File: src/rtl/dfi_init_seq.sv
// DDR3 power-up initialisation sequencer, controller side of the DFI boundary.
// Walks PHY init handshake, RESET#/CKE timing, MRS (MR2, MR3, MR1, MR0) and
// ZQCL, then raises init_done and releases the DFI control bus.
module dfi_init_seq #(
    parameter int unsigned C_ROW_WIDTH  = 16,
    parameter int unsigned C_BANK_WIDTH = 3,
    parameter int unsigned T_RESET_CYC  = 80000,
    parameter int unsigned T_CKE_CYC    = 200000,
    parameter int unsigned T_XPR_CYC    = 120,
    parameter int unsigned T_MRD_CYC    = 4,
    parameter int unsigned T_MOD_CYC    = 12,
    parameter int unsigned T_ZQINIT_CYC = 512,
    parameter logic [C_ROW_WIDTH-1:0] MR0_VAL = 16'h0000,
    parameter logic [C_ROW_WIDTH-1:0] MR1_VAL = 16'h0000,
    parameter logic [C_ROW_WIDTH-1:0] MR2_VAL = 16'h0000,
    parameter logic [C_ROW_WIDTH-1:0] MR3_VAL = 16'h0000
) (
    input  logic                    clk,
    input  logic                    rst_n,
    input  logic                    start,
    output logic                    init_done,
    output logic                    busy,
    output logic                    dfi_init_start,
    input  logic                    dfi_init_complete,
    output logic [C_ROW_WIDTH-1:0]  dfi_address,
    output logic [C_BANK_WIDTH-1:0] dfi_bank,
    output logic                    dfi_ras_n,
    output logic                    dfi_cas_n,
    output logic                    dfi_we_n,
    output logic                    dfi_cs_n,
    output logic                    dfi_cke,
    output logic                    dfi_odt,
    output logic                    dfi_reset_n
);

    // A timing parameter of 0 behaves as 1 cycle.
    localparam int unsigned E_RESET  = (T_RESET_CYC  == 0) ? 1 : T_RESET_CYC;
    localparam int unsigned E_CKE    = (T_CKE_CYC    == 0) ? 1 : T_CKE_CYC;
    localparam int unsigned E_XPR    = (T_XPR_CYC    == 0) ? 1 : T_XPR_CYC;
    localparam int unsigned E_MRD    = (T_MRD_CYC    == 0) ? 1 : T_MRD_CYC;
    localparam int unsigned E_MOD    = (T_MOD_CYC    == 0) ? 1 : T_MOD_CYC;
    localparam int unsigned E_ZQINIT = (T_ZQINIT_CYC == 0) ? 1 : T_ZQINIT_CYC;

    localparam int unsigned MAX_A = (E_RESET > E_CKE) ? E_RESET : E_CKE;
    localparam int unsigned MAX_B = (E_XPR > E_MRD) ? E_XPR : E_MRD;
    localparam int unsigned MAX_C = (E_MOD > E_ZQINIT) ? E_MOD : E_ZQINIT;
    localparam int unsigned MAX_D = (MAX_A > MAX_B) ? MAX_A : MAX_B;
    localparam int unsigned MAX_T = (MAX_D > MAX_C) ? MAX_D : MAX_C;
    localparam int unsigned CW    = $clog2(MAX_T) + 1;

    localparam logic [CW-1:0] LD_RESET  = CW'(E_RESET - 1);
    localparam logic [CW-1:0] LD_CKE    = CW'(E_CKE - 1);
    localparam logic [CW-1:0] LD_XPR    = CW'(E_XPR - 1);
    localparam logic [CW-1:0] LD_MRD    = CW'(E_MRD - 1);
    localparam logic [CW-1:0] LD_MOD    = CW'(E_MOD - 1);
    localparam logic [CW-1:0] LD_ZQINIT = CW'(E_ZQINIT - 1);

    // ZQCL carries A10=1, every other address bit 0.
    localparam logic [C_ROW_WIDTH-1:0] ZQ_ADDR = {{(C_ROW_WIDTH-11){1'b0}}, 1'b1, 10'b0};

    typedef enum logic [2:0] {
        S_IDLE,
        S_PHY_INIT,
        S_RST,
        S_CKE_WAIT,
        S_XPR,
        S_MRS,
        S_ZQ,
        S_DONE
    } state_t;

    state_t                  state, state_nx;
    logic [CW-1:0]           cnt, cnt_nx;
    logic [1:0]              idx, idx_nx;
    logic                    issue_mrs, issue_zq;
    logic                    init_done_nx, busy_nx, init_start_nx;
    logic                    reset_n_nx, cke_nx, cs_n_nx, ras_n_nx, cas_n_nx, we_n_nx;
    logic [C_ROW_WIDTH-1:0]  addr_nx;
    logic [C_BANK_WIDTH-1:0] bank_nx;

    // State, counter and all DFI outputs are registered together.
    always_ff @(posedge clk or negedge rst_n) begin
        if (!rst_n) begin
            state          <= S_IDLE;
            cnt            <= '0;
            idx            <= '0;
            init_done      <= 1'b0;
            busy           <= 1'b0;
            dfi_init_start <= 1'b0;
            dfi_reset_n    <= 1'b0;
            dfi_cke        <= 1'b0;
            dfi_cs_n       <= 1'b1;
            dfi_ras_n      <= 1'b1;
            dfi_cas_n      <= 1'b1;
            dfi_we_n       <= 1'b1;
            dfi_address    <= '0;
            dfi_bank       <= '0;
            dfi_odt        <= 1'b0;
        end else begin
            state          <= state_nx;
            cnt            <= cnt_nx;
            idx            <= idx_nx;
            init_done      <= init_done_nx;
            busy           <= busy_nx;
            dfi_init_start <= init_start_nx;
            dfi_reset_n    <= reset_n_nx;
            dfi_cke        <= cke_nx;
            dfi_cs_n       <= cs_n_nx;
            dfi_ras_n      <= ras_n_nx;
            dfi_cas_n      <= cas_n_nx;
            dfi_we_n       <= we_n_nx;
            dfi_address    <= addr_nx;
            dfi_bank       <= bank_nx;
            dfi_odt        <= 1'b0;
        end
    end

    // Next state plus the output values for the cycle about to begin; outputs
    // are decoded from the next state so the registered bus lines up with it.
    always_comb begin
        state_nx  = state;
        idx_nx    = idx;
        cnt_nx    = (cnt == '0) ? '0 : cnt - 1'b1;
        issue_mrs = 1'b0;
        issue_zq  = 1'b0;

        case (state)
            S_IDLE: begin
                if (start) state_nx = S_PHY_INIT;
            end
            S_PHY_INIT: begin
                if (dfi_init_complete) begin
                    state_nx = S_RST;
                    cnt_nx   = LD_RESET;
                end
            end
            S_RST: begin
                if (cnt == '0) begin
                    state_nx = S_CKE_WAIT;
                    cnt_nx   = LD_CKE;
                end
            end
            S_CKE_WAIT: begin
                if (cnt == '0) begin
                    state_nx = S_XPR;
                    cnt_nx   = LD_XPR;
                end
            end
            S_XPR: begin
                if (cnt == '0) begin
                    state_nx  = S_MRS;
                    idx_nx    = 2'd0;
                    cnt_nx    = LD_MRD;
                    issue_mrs = 1'b1;
                end
            end
            S_MRS: begin
                if (cnt == '0) begin
                    if (idx == 2'd3) begin
                        state_nx = S_ZQ;
                        cnt_nx   = LD_ZQINIT;
                        issue_zq = 1'b1;
                    end else begin
                        idx_nx    = idx + 2'd1;
                        issue_mrs = 1'b1;
                        // MR0 is the last MRS; its gap to ZQCL is tMOD.
                        cnt_nx    = (idx == 2'd2) ? LD_MOD : LD_MRD;
                    end
                end
            end
            S_ZQ: begin
                if (cnt == '0) state_nx = S_DONE;
            end
            S_DONE: begin
                state_nx = S_DONE;
            end
            default: state_nx = S_IDLE;
        endcase

        init_done_nx  = 1'b0;
        busy_nx       = 1'b0;
        init_start_nx = 1'b0;
        reset_n_nx    = 1'b0;
        cke_nx        = 1'b0;
        cs_n_nx       = 1'b1;
        ras_n_nx      = 1'b1;
        cas_n_nx      = 1'b1;
        we_n_nx       = 1'b1;
        addr_nx       = '0;
        bank_nx       = '0;

        case (state_nx)
            S_PHY_INIT: begin
                busy_nx       = 1'b1;
                init_start_nx = 1'b1;
            end
            S_RST: begin
                busy_nx = 1'b1;
            end
            S_CKE_WAIT: begin
                busy_nx    = 1'b1;
                reset_n_nx = 1'b1;
            end
            S_XPR, S_MRS, S_ZQ: begin
                busy_nx    = 1'b1;
                reset_n_nx = 1'b1;
                cke_nx     = 1'b1;
                cs_n_nx    = 1'b0;
            end
            S_DONE: begin
                init_done_nx = 1'b1;
                reset_n_nx   = 1'b1;
                cke_nx       = 1'b1;
                cs_n_nx      = 1'b0;
            end
            default: ;
        endcase

        if (issue_mrs) begin
            ras_n_nx = 1'b0;
            cas_n_nx = 1'b0;
            we_n_nx  = 1'b0;
            case (idx_nx)
                2'd0: begin bank_nx = C_BANK_WIDTH'(2); addr_nx = MR2_VAL; end
                2'd1: begin bank_nx = C_BANK_WIDTH'(3); addr_nx = MR3_VAL; end
                2'd2: begin bank_nx = C_BANK_WIDTH'(1); addr_nx = MR1_VAL; end
                default: begin bank_nx = C_BANK_WIDTH'(0); addr_nx = MR0_VAL; end
            endcase
        end

        if (issue_zq) begin
            we_n_nx = 1'b0;
            addr_nx = ZQ_ADDR;
        end
    end

endmodule

File: config.mk
export PLATFORM = ihp-sg13g2
export DESIGN_NAME = dfi_init_seq
export DESIGN_NICKNAME = d
export VERILOG_FILES = /design/src/rtl/dfi_init_seq.sv
export SDC_FILE = /design/constraint.sdc
export NUM_CORES = 1
export LEC_CHECK = 0
export ABC_CLOCK_PERIOD_IN_PS = 1600
export CORE_MARGIN = 35
export CORE_UTILIZATION = 43
export DETAILED_ROUTE_END_ITERATION = 16
export DONT_BUFFER_PORTS = 1
export PLACE_DENSITY = 0.71
export SLEW_MARGIN = 15
export SYNTH_ARGS = -nofsm -noshare
export SYNTH_HDL_FRONTEND = slang
export SYNTH_SLANG_ARGS = --single-unit
File: constraint.sdc
create_clock -name clk -period 1.6 [get_ports clk]
set_clock_uncertainty 0.05 [all_clocks]
set_input_delay 0.32 -clock clk [delete_from_list [all_inputs] [get_ports clk]]
set_output_delay 0.32 -clock clk [all_outputs]
set_load 0.01 [all_outputs]
File: ihp-sg13g2_excerpts/config.mk
# From ihp-sg13g2/config.mk (excerpt)
# The design's config.mk overrides what is set with ?=.
export DONT_USE_CELLS += \
sg13g2_lgcp_1 \
sg13g2_sighold \
sg13g2_slgcp_1 \
sg13g2_dfrbp_2
export IO_PLACER_V ?= Metal2
export IO_PLACER_H ?= Metal3
export CORE_MARGIN ?= 17.5
export PLACE_DENSITY ?= 0.65
export MIN_ROUTING_LAYER    ?= Metal2
export MAX_ROUTING_LAYER    ?= Metal5
File: ihp-sg13g2_excerpts/tech.lef
# From ihp-sg13g2/lef/sg13g2_tech.lef (excerpt)
LAYER Metal1
  TYPE ROUTING ;
  DIRECTION HORIZONTAL ;
  PITCH 0.42 ;
  WIDTH 0.16 ;
END Metal1
LAYER Metal2
  TYPE ROUTING ;
  DIRECTION VERTICAL ;
  PITCH 0.48 ;
  WIDTH 0.20 ;
END Metal2
LAYER Metal3
  TYPE ROUTING ;
  DIRECTION HORIZONTAL ;
  PITCH 0.42 ;
  WIDTH 0.20 ;
END Metal3
LAYER Metal4
  TYPE ROUTING ;
  DIRECTION VERTICAL ;
  PITCH 0.48 ;
  WIDTH 0.20 ;
END Metal4
LAYER Metal5
  TYPE ROUTING ;
  DIRECTION HORIZONTAL ;
  PITCH 0.42 ;
  WIDTH 0.20 ;
END Metal5
# From ihp-sg13g2/lef/sg13g2_stdcell.lef (excerpt)
SITE CoreSite
  CLASS CORE ;
  SIZE 0.48 BY 3.78 ;
END CoreSite
File: ihp-sg13g2_excerpts/setRC.tcl
# From ihp-sg13g2/setRC.tcl (excerpt)
# Resistance in kohm and capacitance in pF, per um of wire. Final timing uses extracted values instead.
set_layer_rc -layer Metal2 -resistance 2.53519E-03 -capacitance 1.69121E-04
set_layer_rc -layer Metal3 -resistance 1.54329E-03 -capacitance 1.82832E-04
set_layer_rc -layer Metal4 -resistance 6.31424E-04 -capacitance 1.66454E-04
set_layer_rc -layer Metal5 -resistance 6.84051E-04 -capacitance 8.57431E-05
set_wire_rc -signal -resistance 2.07259E-03 -capacitance 1.73072E-04
set_wire_rc -clock -resistance 2.48603E-03 -capacitance 1.44812E-04
File: ihp-sg13g2_excerpts/cells.lib
/* Excerpt of the cell library that the flow read, with its values unchanged. Cells: for some kinds
   of gate, the type with the most instances after synthesis of run 1. Some cells of the worst setup
   path after layout of run 1 are included. Delay tables are given for some arcs of that path.
   Further tables are examples, with their first few index points only. Everything else is left out.
   */
/* ihp-sg13g2/lib/sg13g2_stdcell_typ_1p20V_25C.lib */
library (sg13g2_stdcell_typ_1p20V_25C) {
  delay_model : table_lookup;
  capacitive_load_unit (1,pf);
  leakage_power_unit : "1pW";
  time_unit : "1ns";
  voltage_unit : "1V";
  nom_temperature : 25;
  nom_voltage : 1.2;
  operating_conditions (sg13g2_stdcell_typ_1p20V_25C) {
    process : 1;
    temperature : 25;
    voltage : 1.2;
  }
  power_lut_template (POWER_7x7ds1) {
    variable_1 : input_transition_time;
    variable_2 : total_output_net_capacitance;
  }
  lu_table_template (TIMING_DELAY_7x7ds1) {
    variable_1 : input_net_transition;
    variable_2 : total_output_net_capacitance;
  }
  power_lut_template (passive_POWER_7x1ds1) {
    variable_1 : input_transition_time;
  }
  cell (sg13g2_a21oi_1) {
    area : 9.072;
    cell_leakage_power : 114.477;
    pin (Y) {
      direction : "output";
      function : "!((A1*A2)+B1)";
      max_capacitance : 0.3;
    }
    pin (A1) {
      direction : "input";
      capacitance : 0.00301392;
    }
    pin (A2) {
      direction : "input";
      capacitance : 0.00304949;
    }
    pin (B1) {
      direction : "input";
      capacitance : 0.00287829;
    }
  }
  cell (sg13g2_buf_1) {
    area : 7.2576;
    cell_leakage_power : 110.317;
    pin (X) {
      direction : "output";
      function : "A";
      max_capacitance : 0.3;
    }
    pin (A) {
      direction : "input";
      capacitance : 0.00226339;
    }
  }
  cell (sg13g2_dfrbpq_1) {
    area : 48.9888;
    cell_leakage_power : 510.516;
    pin (Q) {
      direction : "output";
      function : "IQ";
      max_capacitance : 0.3;
      timing () {
        related_pin : "CLK";
        timing_sense : non_unate;
        timing_type : rising_edge;
        cell_fall (TIMING_DELAY_7x7ds1) {
          index_1 ("0.0186, 0.0966, 0.174, 0.3294, 0.6408, 1.263, 2.5074");
          index_2 ("0.001, 0.0234, 0.039, 0.0648, 0.108, 0.18, 0.3");
          values ( \
            "0.154285, 0.209118, 0.243731, 0.300859, 0.396453, 0.555453, 0.820278", \
            "0.191894, 0.246853, 0.281603, 0.338701, 0.434144, 0.593605, 0.857955", \
            "0.217177, 0.272107, 0.306819, 0.363899, 0.459339, 0.618299, 0.883161", \
            "0.253708, 0.308658, 0.343414, 0.400468, 0.495945, 0.654813, 0.919667", \
            "0.304544, 0.359502, 0.394272, 0.451322, 0.546755, 0.705678, 0.97054", \
            "0.373717, 0.428682, 0.463415, 0.520528, 0.615938, 0.774976, 1.03977", \
            "0.460282, 0.51517, 0.549932, 0.607023, 0.702482, 0.861511, 1.12629" \
          );
        }
      }
    }
    pin (CLK) {
      direction : "input";
      capacitance : 0.00276968;
      internal_power () {
        rise_power (passive_POWER_7x1ds1) {
          index_1 ("0.0186, 0.0966");
          values ( \
            "0.0110468, 0.0106605" \
          );
        }
      }
    }
    pin (D) {
      direction : "input";
      capacitance : 0.00141962;
    }
    pin (RESET_B) {
      direction : "input";
      capacitance : 0.00508666;
    }
    ff (IQ,IQN) {
      clear : "RESET_B'";
      clocked_on : "CLK";
      next_state : "D";
    }
  }
  cell (sg13g2_nand2_1) {
    area : 7.2576;
    cell_leakage_power : 81.2456;
    pin (Y) {
      direction : "output";
      function : "!(A*B)";
      max_capacitance : 0.3;
      timing () {
        related_pin : "A";
        timing_sense : negative_unate;
        timing_type : combinational;
        cell_fall (TIMING_DELAY_7x7ds1) {
          index_1 ("0.0186, 0.0966, 0.174, 0.3294, 0.6408, 1.263, 2.5074");
          index_2 ("0.001, 0.0234, 0.039, 0.0648, 0.108, 0.18, 0.3");
          values ( \
            "0.0301493, 0.124142, 0.187883, 0.29313, 0.469409, 0.762919, 1.25192", \
            "0.0529312, 0.165599, 0.230177, 0.335584, 0.511926, 0.805905, 1.2946", \
            "0.0657727, 0.201198, 0.27019, 0.377409, 0.55381, 0.84744, 1.33675", \
            "0.083334, 0.257155, 0.338092, 0.455491, 0.636576, 0.930417, 1.41947", \
            "0.108238, 0.339725, 0.442995, 0.58445, 0.789091, 1.09727, 1.58804", \
            "0.142924, 0.458353, 0.594399, 0.778627, 1.03151, 1.38982, 1.91688", \
            "0.191579, 0.617376, 0.80621, 1.05328, 1.38733, 1.84044, 2.47157" \
          );
        }
      }
    }
    pin (A) {
      direction : "input";
      capacitance : 0.00288593;
    }
    pin (B) {
      direction : "input";
      capacitance : 0.00297812;
    }
  }
  cell (sg13g2_nor4_2) {
    area : 21.7728;
    pin (Y) {
      direction : "output";
      function : "!(A+B+C+D)";
      max_capacitance : 0.6;
      timing () {
        related_pin : "B";
        timing_sense : negative_unate;
        timing_type : combinational;
        cell_rise (TIMING_DELAY_7x7ds1) {
          index_1 ("0.0186, 0.0966, 0.174, 0.3294, 0.6408, 1.263, 2.5074");
          index_2 ("0.001, 0.0468, 0.078, 0.1296, 0.216, 0.36, 0.6");
          values ( \
            "0.106402, 0.381209, 0.565723, 0.870422, 1.38039, 2.23012, 3.64633", \
            "0.131772, 0.407908, 0.592791, 0.898184, 1.40872, 2.25888, 3.6756", \
            "0.148284, 0.429142, 0.614416, 0.91995, 1.43094, 2.28123, 3.69725", \
            "0.171035, 0.469407, 0.655678, 0.961455, 1.47611, 2.32276, 3.73989", \
            "0.198486, 0.541047, 0.735455, 1.04524, 1.55715, 2.40812, 3.82583", \
            "0.229612, 0.652975, 0.869757, 1.19948, 1.724, 2.5772, 3.99471", \
            "0.283305, 0.82364, 1.08197, 1.45514, 2.02385, 2.90841, 4.33699" \
          );
        }
      }
    }
    pin (A) {
      direction : "input";
      capacitance : 0.00575888;
    }
    pin (B) {
      direction : "input";
      capacitance : 0.00571716;
    }
    pin (C) {
      direction : "input";
      capacitance : 0.00567206;
    }
    pin (D) {
      direction : "input";
      capacitance : 0.00553397;
    }
  }
  cell (sg13g2_o21ai_1) {
    area : 9.072;
    cell_leakage_power : 126.64;
    pin (Y) {
      direction : "output";
      function : "!((A1+A2)*B1)";
      max_capacitance : 0.3;
      internal_power () {
        related_pin : "B1";
        rise_power (POWER_7x7ds1) {
          index_1 ("0.0186, 0.0966, 0.174");
          index_2 ("0.001, 0.0234");
          values ( \
            "0.00172614, 0.00224959", \
            "0.00156982, 0.00200902", \
            "0.00172095, 0.00186158" \
          );
        }
      }
    }
    pin (A1) {
      direction : "input";
      capacitance : 0.00337155;
    }
    pin (A2) {
      direction : "input";
      capacitance : 0.0033406;
    }
    pin (B1) {
      direction : "input";
      capacitance : 0.00320963;
    }
  }
}
**The excerpt's cells in the synthesized netlist of run 1**

Cells by type:

| cell type | number | area of all instances (um^2) |
|---|---|---|
| dfrbpq_1 | 34 | 1665.6 |
| o21ai_1 | 24 | 217.7 |
| buf_1 | 19 | 137.9 |
| a21oi_1 | 12 | 108.9 |
| nand2_1 | 12 | 87.1 |
| nor4_2 | 2 | 43.5 |
| other types (22) | 82 | 829.1 |
| total | 185 | 3089.9 |

**Cell delays on the worst setup path of the routed design of run 1**

Extracted parasitics: loads include the wires, and delays are computed at the effective capacitance, not at the whole load.

- Path type: register to register
- Launch clock arrival: 0.2263 ns

Arcs:

| cell type | timing arc | edge in and out | wire delay to the input (ns) | slew at the input (ns) | output load (pF) | arc delay (ns) |
|---|---|---|---|---|---|---|
| dfrbpq_1 | CLK->Q | rise->fall | 0.0000 | 0.0430 | 0.0310 | 0.2377 |
| or4_1 | C->X | fall->fall | 0.0003 | 0.1006 | 0.0158 | 0.2504 |
| nor4_2 | B->Y | fall->rise | 0.0002 | 0.0838 | 0.0190 | 0.2362 |
| nand2_1 | A->Y | rise->fall | 0.0002 | 0.2138 | 0.0263 | 0.2288 |
| nor3_1 | C->Y | fall->rise | 0.0001 | 0.1835 | 0.0111 | 0.1972 |
| o21ai_1 | A1->Y | rise->fall | 0.0001 | 0.1869 | 0.0048 | 0.1121 |

- Arrival time: 1.4896 ns
- Required time: 1.6472 ns
- Path slack: 0.1576 ns

==> results of run 1 <==
[placed cells by master (no fill, tap or decap), drive strengths merged, types with 3 or more instances in the layout]
cell type / n
inv: 15
nand3: 11
nand2b: 5
dfrbpq: 34
nand2: 12
a21oi: 13
and2: 5
or2: 3
xnor2: 3
nor2: 5
nor2b: 6
tielo: 17
xor2: 6
buf: 17
and3: 3
o21ai: 24
nor4: 5
nor3: 9
or4: 3
[through the flow]
step	utilization, %	hold WS (ns)
after floorplan	-	0.207
after global placement	45.7	0.219
after detailed placement	45.7	0.220
after CTS	48.1	0.164
after global routing	48.1	0.151
final	48.1	0.143
[sequential cells by signal (all words and copies together), names as in the netlist]
signal,count
dfi_bank,2
dfi_we_n,1
dfi_reset_n,1
dfi_cas_n,1
dfi_cke,1
init_done,1
state,2
dfi_address,1
dfi_init_start,1
busy,1
cnt,19
dfi_cs_n,1
idx,2
[power groups by stage]
stage               sequential [W]  clock [W]  combinational [W]
floorplan                  0.00111          0          0.0000166
global placement           0.00111          0         0.00000859
detailed placement         0.00111          0         0.00000861
CTS                        0.00110   0.000430         0.00000861
global route               0.00110   0.000468          0.0000152
finish                     0.00110   0.000413          0.0000121
[final timing paths]
kind	from	end
setup / recovery	cnt[0]	cnt[1]
hold / removal	rst_n	cnt[0]
setup reg to reg	cnt[0]	cnt[1]
hold reg to reg	cnt[18]	cnt[18]
max in group asynchronous	rst_n	dfi_address[10]
min in group clk	start	busy
[cells by family after synthesis]
group,synth area share (%)
compound gates,11.4
xor+xnor,4.23
buf+inv,8.22
flops,53.9
mux,0.587
other cells,0.235
simple gates,21.4
[routing by layer]
metal	track usage [%]	vias up
Metal3	5.38	13
Metal4	0.0917	0
Metal5	0	-
Metal1	-	647
Metal2	6.97	505
[layout make-up]
cell class              instances  area (sq um)  area share, %
flip-flops and latches         34          1670           51.6
multi-input cells             117          1160           36.0
clock buffers                   9           131           4.05
tie cells                      17           123           3.82
repair buffers                  8          58.1           1.80
inverters                       9          54.4           1.69
clock inverters                 6          32.7           1.01
==> summary.md, run 1 <==
| Metric | Value |
|---|---|
| Run status | `finished, final reports clean` |
| Count of distinct cell types in the synthesized netlist | `28` |
| Reg2Reg Depth | `5` |
| Hold_buf cts | `0` |
| Metal4 wire length | `64 um` |
| Min-Delay Path Class | `in2async` |
| DP Cell Count | `185` |
| Worst vdd ir | `1.77 mV` |
| Clock sinks | `34` |
| Layout Nets | `200` |
| Synth Flop Type | `dfrbpq_1` |
| Synth top cells by count | `dfrbpq_1 (34), o21ai_1 (24), buf_1 (19), a21oi_1 (12), nand2_1 (12)` |
| Initial core utilization | `between 40% and 50%` |
| Global route overflow | `0` |
| Post-CTS setup buffer count | `0` |
| Slew Viols, Final | `0` |
| Syn Std Cell Area | `0.00309 sq mm` |
| DR vias | `1165` |
| Largest cells by area after synthesis | `dfrbpq_1 (54%), o21ai_1 (7.0%), buf_1 (4.5%)` |
| Clock latency on the worst-skew pair | `0.23 ns` |
| Flop pwr share | `72.1%` |
| Crit-path max FO | `6` |
| Worst-path clk slew | `0.04 ns` |
| Rows | `21` |
| Max-fanout violation count | `0` |
| Gpl congestion | `0.519` |
| Critical Setup Path Class | `reg2reg` |
| IO Pins | `33` |
| Yosys reg bits | `34` |
| Global-route wire length before repair | `7870 um` |
| DIE HEIGHT | `155 um` |
| WL/cell | `26.1 um` |
| Leading area contributor after synthesis | `dfrbpq_1` |
| CTS tree | `done` |
| Static Leak | `231 nW` |
| Layout area overhead | `4.46%` |
| Initial antenna violation count | `0` |
| DR vias/cell | `a little under 6` |
| Dpl hpwl | `between 4000 and 5000 um` |
| WP depth | `5` |
| WP data arrival | `1.49 ns` |
| Fin Setup TNS | `0 ns` |
| Core area | `0.00671 sq mm` |
| WL final | `between 5000 and 6000 um` |
| Number of buffers created by CTS | `9` |
| WL Metal2 | `2640 um` |
| CP Cell Sequence | `or4_1, nor4_2, nand2_1, nor3_1, o21ai_1` |
| Max-cap violation count | `0` |
| Final hold violation count | `0` |
| First drt pass iteration count | `4` |
| Seq/Total Area, Yosys | `53.9%` |
| Num tapcells | `0` |
| Final setup vio count | `0` |
| Most common cell in the netlist | `dfrbpq_1` |
| Die area | `0.0240 sq mm` |
| Remaining DRCs | `0` |
| Layout cell share with drive strength beyond 1 | `7.00%` |
| Fin cells | `200` |
| CTS root buf | `buf_4` |
| Buf/Inv on CP | `0` |
| Buffer depth of the longest clock path | `2` |
| CP delay by family, top | `simple AND/OR/NAND/NOR gates` |
| Post-cts sizing count | `0` |
| DP Area | `0.00306 sq mm` |
| Comb power frac | `0.8%` |
| Internal power | `0.00132 W` |
| N_diodes | `0` |
| Measured slew at the worst slew-check pin | `between 0.2 and 0.25 ns` |
| Place WS | `0.195 ns` |
| Cell area after layout | `roughly 0.0032 sq mm` |
| Required time worst endpoint | `1.65 ns` |
| Final WS setup | `around 0.16 ns` |
| IO Port Bufs | `0` |
| CP max stage cell | `or4_1` |
| Antenna viol nets, final | `0` |
| Net Sw Frac | `13.7%` |
| Final period utilization | `90.1%` |
| Psw | `0.000208 W` |
| R2R setup slack | `between 0.15 and 0.2 ns` |
| RSZ-0062 raised after global routing | `false` |
| Vias in the first global route | `1224` |
| Largest net degree at the start of global routing | `35` |
| FMAX | `693 MHz` |
| CP startpoint kind | `flip-flop` |
| Drt first-iter violations | `62` |
| Synth warnings | `1` |
| Die X | `155 um` |
| Post-synth top area share | `53.9%` |
| Metal3 wire len | `2510 um` |
| Pwr Density | `roughly 470 mW/mm^2` |
| Crit. End Element | `flip-flop` |
| Clock share of power | `27.1%` |
| Cells after Synth | `185` |
| Avg Inst Size Synth | `16.7 sq um` |
| Total track usage | `3.07%` |
| Crit-path max cell delay | `0.25 ns` |
| Slew Limit Headroom | `approximately 90%` |
| Final Critical Period | `1.44 ns` |
| Highest routed layer | `Metal4` |
| Power Total | `0.00152 W` |
| H-tree depth | `3` |
| Filler instances | `between 300 and 400` |
Note: power is estimated with default switching activity, not from simulation.
==> run 2: changes to the inputs <==
Settings changed: GPL_TIMING_DRIVEN set to 0.
==> summary.md, run 2 (same netlist as run 1, synthesis figures left out) <==
| Metric | Value |
|---|---|
| Run status | `finished, final reports clean` |
| Dpl hpwl | `4160 um (+2.2%)` |
| H-tree depth | `3 (unchanged)` |
| Global route overflow | `0 (unchanged)` |
| Clock latency on the worst-skew pair | `0.22 ns (about the same)` |
| DR vias/cell | `5.79 (-0.55%)` |
| Most common cell after layout, fill and taps aside | `dfrbpq_1` |
| Required time worst endpoint | `1.65 ns (about the same)` |
| Layout area overhead | `10.7%` |
| Final setup vio count | `0 (unchanged)` |
| Largest register by flop count | `cnt` |
| WL/cell | `24.5 um (-5.9%)` |
| Hold_buf cts | `0 (unchanged)` |
| Reg2Reg Depth | `5 (unchanged)` |
| Buffer depth of the longest clock path | `2 (unchanged)` |
| Worst vdd ir | `2.58 mV (+46%)` |
| Slew Viols, Final | `0 (unchanged)` |
| Worst-path clk slew | `0.04 ns (about the same)` |
| Remaining DRCs | `0 (unchanged)` |
| Num tapcells | `0 (unchanged)` |
| Min-Delay Path Class | `in2async` |
| N_diodes | `0 (unchanged)` |
| Most frequent cells in the layout | `dfrbpq_1 (34), buf_1 (24), o21ai_1 (24), tielo (17), inv_1 (14)` |
| Rows | `21 (unchanged)` |
| Total track usage | `3.17% (+0.094 points)` |
| Static Leak | `219 nW (-5.2%)` |
| R2R Path End | `cnt[5]` |
| CTS root buf | `buf_4` |
| Drt first-iter violations | `89 (+44%)` |
| Layout Nets | `222 (+11%)` |
| Vias in the first global route | `1289 (+5.3%)` |
| RSZ-0062 raised after global routing | `false` |
| Final period utilization | `90.4% (+0.28 points)` |
| Crit-path max cell delay | `0.26 ns (about the same)` |
| Global-route wire length before repair | `8310 um (+5.6%)` |
| Crit. End Element | `flip-flop` |
| Reg2reg start | `cnt[0]` |
| R2R setup slack | `0.15 ns (about the same)` |
| Crit-path max FO | `6 (unchanged)` |
| DIE HEIGHT | `155 um (unchanged)` |
| Final hold violation count | `0 (unchanged)` |
| IO Pins | `33 (unchanged)` |
| Fin cells | `222 (+11%)` |
| DP Cell Count | `205 (+11%)` |
| Number of buffers created by CTS | `9 (unchanged)` |
| WL final | `5450 um (+4.4%)` |
| Max-cap violation count | `0 (unchanged)` |
| Largest register FFs | `19 (unchanged)` |
| Largest net degree at the start of global routing | `35 (unchanged)` |
| Die X | `155 um (unchanged)` |
| DR vias | `1286 (+10%)` |
| Critical Setup Path Class | `reg2reg` |
| Max-fanout violation count | `0 (unchanged)` |
| Clock sinks | `34 (unchanged)` |
| Initial antenna violation count | `0 (unchanged)` |
| Measured slew at the worst slew-check pin | `0.271 ns (+0.0312 ns)` |
| Gpl congestion | `0.518 (about the same)` |
| Final Critical Period | `1.45 ns (+0.00448 ns)` |
| CTS tree | `done` |
| Slew Limit Headroom | `89.2% (-1.2 points)` |
| FMAX | `691 MHz (-0.31%)` |
| Antenna viol nets, final | `0 (unchanged)` |
| Fin Setup TNS | `0 ns (unchanged)` |
| First drt pass iteration count | `4 (unchanged)` |
| CP startpoint kind | `flip-flop` |
| Pwr Density | `447 mW/mm^2 (-5.2%)` |
| Core area | `0.00671 sq mm (unchanged)` |
| IO Port Bufs | `0 (unchanged)` |
| CP Cell Sequence | `or4_1, nor4_2, nand2_1, nor2_1, o21ai_1` |
| Die area | `0.0240 sq mm (unchanged)` |
| WP data arrival | `1.49 ns (about the same)` |
| CP max stage cell | `or4_1` |
| Initial core utilization | `46.1% (unchanged)` |
| Layout cell share with drive strength beyond 1 | `9.01% (+2.0 points)` |
| Post-cts sizing count | `0 (unchanged)` |
==> run 2: cell types whose count changed in the layout (fill, tap and decap cells not counted), sizes merged <==
cell | before | now
buf | 17 | 39
==> run 2: power by group <==
| group | switching [W] | internal [W] |
|---|---|---|
| Sequential | 0 | 0.00110 |
| Clock | 0.000194 | 0.000217 |
| Combinational | 0.0000143 | 0.00000684 |
| Total | 0.000208 | 0.00132 |
==> run 2: worst max path at each step <==
stage / from / slack [ns] / end / cells after the start
2_1_floorplan: cnt[0] / 0.35 / cnt[3] / 6
3_3_place_gp: cnt[0] / 0.13 / cnt[8] / 6
3_5_place_dp: cnt[0] / 0.11 / cnt[8] / 6
4_1_cts: cnt[0] / 0.11 / cnt[8] / 6
5_1_grt: cnt[0] / 0.02 / cnt[2] / 5
6_report: cnt[0] / 0.15 / cnt[5] / 5
==> run 2: worst max-delay path: cells and delay by family (launching register included) <==
kind	cells	cell delay [ns]
compound gates	1	0.11
simple gates	4	0.94
flops	1	0.23
==> run 2: per-stage QoR <==
stage	util, %	hold WS [ns]	total power (W)	worst slack, ns	area [sq um]
floorplan	-	0.207	0.00113	0.349	3210
global placement	47.8	0.221	0.00113	0.131	3210
detailed placement	48.2	0.231	0.00113	0.106	3240
CTS	50.7	0.168	0.00154	0.110	3400
global route	51.0	0.156	0.00158	0.0242	3420
finish	51.0	0.150	0.00153	0.153	3420
==> run 2: what timing repair did <==
| item | 4_1_cts | 5_1_grt |
|---|---|---|
| setup buffers | 0 | 2 |
| endpoints found under the hold margin | 0 | 0 |
| setup endpoints to repair | 0 | 1 |
==> run 2: area by class of cell <==
type,count,area (sq um)
fillers,391,3290
plain buffers,24,200
tie cells,17,123
inverters,9,54.4
repair buffers,6,50.8
clock buffers,9,131
multi-input cells,117,1160
flip-flops and latches,34,1670
clock inverters,6,32.7
==> run 2: metal layers <==
metal | global-route usage, % | vias to the layer above | routed length (um)
Metal3 | 5.34 | 14 | 2560
Metal5 | 0 | - | 0
Metal4 | 0 | 0 | 72
Metal1 | - | 692 | -
Metal2 | 7.54 | 580 | 2810
==> run 3: changes to the inputs <==
Settings changed: CAP_MARGIN set to 40, GPL_TIMING_DRIVEN 0 to 1, PLACE_DENSITY 0.71 to unset.
==> summary.md, run 3 (same netlist as run 1, synthesis figures left out) <==
| Metric | Value |
|---|---|
| Worst vdd ir | `1.72 mV (-33%)` |
| Post-CTS setup buffer count | `0 (unchanged)` |
| Filler instances | `402 (+2.8%)` |
| Crit-path max FO | `7 (+1)` |
| Buffer depth of the longest clock path | `2 (unchanged)` |
| Global route overflow | `0 (unchanged)` |
| Drt first-iter violations | `42 (-53%)` |
| Max-fanout violation count | `0 (unchanged)` |
| Largest net degree at the start of global routing | `35 (unchanged)` |
| Cell area after layout | `0.00322 sq mm (-5.8%)` |
| Most frequent cells in the layout | `dfrbpq_1 (34), o21ai_1 (24), tielo (17), inv_1 (14)` |
| Die X | `155 um (unchanged)` |
| DP Area | `0.00306 sq mm (-5.5%)` |
| Post-cts sizing count | `0 (unchanged)` |
| Core area | `0.00671 sq mm (unchanged)` |
| First drt pass iteration count | `4 (unchanged)` |
| Number of buffers created by CTS | `9 (unchanged)` |
| Slew Viols, Final | `0 (unchanged)` |
| Clock sinks | `34 (unchanged)` |
| DIE HEIGHT | `155 um (unchanged)` |
| Final setup vio count | `0 (unchanged)` |
| Initial antenna violation count | `0 (unchanged)` |
| Die area | `0.0240 sq mm (unchanged)` |
| H-tree depth | `3 (unchanged)` |
| N_diodes | `0 (unchanged)` |
| Largest register FFs | `19 (unchanged)` |
| Slew Limit Headroom | `89.1% (about the same)` |
| Fin Setup TNS | `0 ns (unchanged)` |
| DR vias | `1238 (-3.7%)` |
| Critical Setup Path Class | `reg2reg` |
| Run status | `finished, final reports clean` |
| CP Cell Sequence | `or4_1, nor4_2, nand3_1, inv_4, nand2_1, o21ai_1` |
| Area of the multi-input gates | `0.00116 sq mm (unchanged)` |
| Crit. End Element | `flip-flop` |
| IO Port Bufs | `0 (unchanged)` |
| Gpl congestion | `0.526 (+1.5%)` |
| Hold_buf cts | `0 (unchanged)` |
| Pwr Density | `476 mW/mm^2 (+6.3%)` |
| Worst-path clk slew | `0.04 ns (about the same)` |
| Max-cap violation count | `0 (unchanged)` |
| Metal4 wire length | `70 um (-2.8%)` |
| Dpl hpwl | `4270 um (+2.8%)` |
| DR vias/cell | `6.22 (+7.4%)` |
| Measured slew at the worst slew-check pin | `0.273 ns (+0.00210 ns)` |
| WL final | `5580 um (+2.5%)` |
| Global-route wire length before repair | `8480 um (+2.1%)` |
| Min-Delay Path Class | `in2async` |
| Required time worst endpoint | `1.64 ns (about the same)` |
| Antenna viol nets, final | `0 (unchanged)` |
| Crit-path max cell delay | `0.30 ns (+0.04 ns)` |
| Num tapcells | `0 (unchanged)` |
| CP max stage cell | `nand3_1` |
| Remaining DRCs | `0 (unchanged)` |
| Most common cell after layout, fill and taps aside | `dfrbpq_1` |
| WL/cell | `28.1 um (+14%)` |
| Layout area overhead | `4.23%` |
| Metal3 wire len | `2890 um (+13%)` |
| IO Pins | `33 (unchanged)` |
| RSZ-0062 raised after global routing | `false` |
| WP data arrival | `1.52 ns (+0.03 ns)` |
| Rows | `21 (unchanged)` |
| Clock latency on the worst-skew pair | `0.22 ns (about the same)` |
| CP startpoint kind | `flip-flop` |
| Final Critical Period | `1.48 ns (+0.0286 ns)` |
| Layout cell share with drive strength beyond 1 | `7.04% (-2.0 points)` |
| Initial core utilization | `46.1% (unchanged)` |
| Register area | `0.00167 sq mm (unchanged)` |
| Total track usage | `3.23% (+0.065 points)` |
| Static Leak | `229 nW (+4.3%)` |
| CTS root buf | `buf_4` |
| CTS tree | `done` |
| FMAX | `678 MHz (-1.9%)` |
| Util after Layout | `48.0% (-3.0 points)` |
| Largest register by flop count | `cnt` |
| Vias in the first global route | `1317 (+2.2%)` |
| Final period utilization | `92.2% (+1.8 points)` |
| WL Metal2 | `2620 um (-6.9%)` |
| Layout Nets | `199 (-10%)` |
| Final hold violation count | `0 (unchanged)` |
run 3: cell types whose count changed in the layout (fill, tap and decap cells not counted):
| cell | change |
|---|---|
| buf_1 | -17 |
| buf_4 | -4 |
| buf_2 | -2 |
run 3: path summary, 6_finish.rpt:
kind                         start  slack [ns]  cells past startpoint  endpoint
min in group clk             start        0.19                      2      busy
hold / removal               rst_n        0.15                      0    cnt[7]
setup / recovery            cnt[0]        0.12                      6    cnt[8]
hold reg to reg            cnt[18]        0.23                      1   cnt[18]
max in group asynchronous    rst_n        1.32                      0   cnt[10]
setup reg to reg            cnt[0]        0.12                      6    cnt[8]
run 3: cell type report:
| type | count | area share [%] |
|---|---|---|
| Clock buffer | 9 | 4.06 |
| Clock inverter | 6 | 1.01 |
| Inverter | 9 | 1.69 |
| Multi-Input combinational cell | 117 | 36.1 |
| Sequential cell | 34 | 51.7 |
| Tie cell | 17 | 3.83 |
| Timing Repair Buffer | 7 | 1.58 |
run 3: report_power, final:
part / internal [W] / switching (W) / total (W)
clock network: 0.000217 / 0.000204 / 0.000421
registers: 0.00110 / 0 / 0.00110
logic: 0.000000458 / 0.0000125 / 0.0000129
total: 0.00132 / 0.000216 / 0.00153
run 3: per-stage QoR:
stage               hold WS [ns]  total power (W)  cells  setup WS, ns
global placement           0.223          0.00112    184         0.208
global route               0.143          0.00157    199        0.0316
detailed placement         0.222          0.00112    184         0.170
floorplan                  0.207          0.00113    201         0.349
finish                     0.147          0.00153    199         0.125
CTS                        0.161          0.00154    199         0.149
run 3: worst max-delay path, delay by kind of cell (launching register included):
family / cells / cell delay (ns)
AND/OR/NAND/NOR: 4 / 0.90
flip-flops: 1 / 0.24
buffers and inverters: 1 / 0.09
AO/OA/AOI/OAI: 1 / 0.06
run 3: metal layers:
metal	global-route usage [%]	vias up	part of all wire, %
Metal5	0	-	0
Metal4	0	0	1.3
Metal3	6.29	12	52
Metal2	6.64	582	47
Metal1	-	644	-
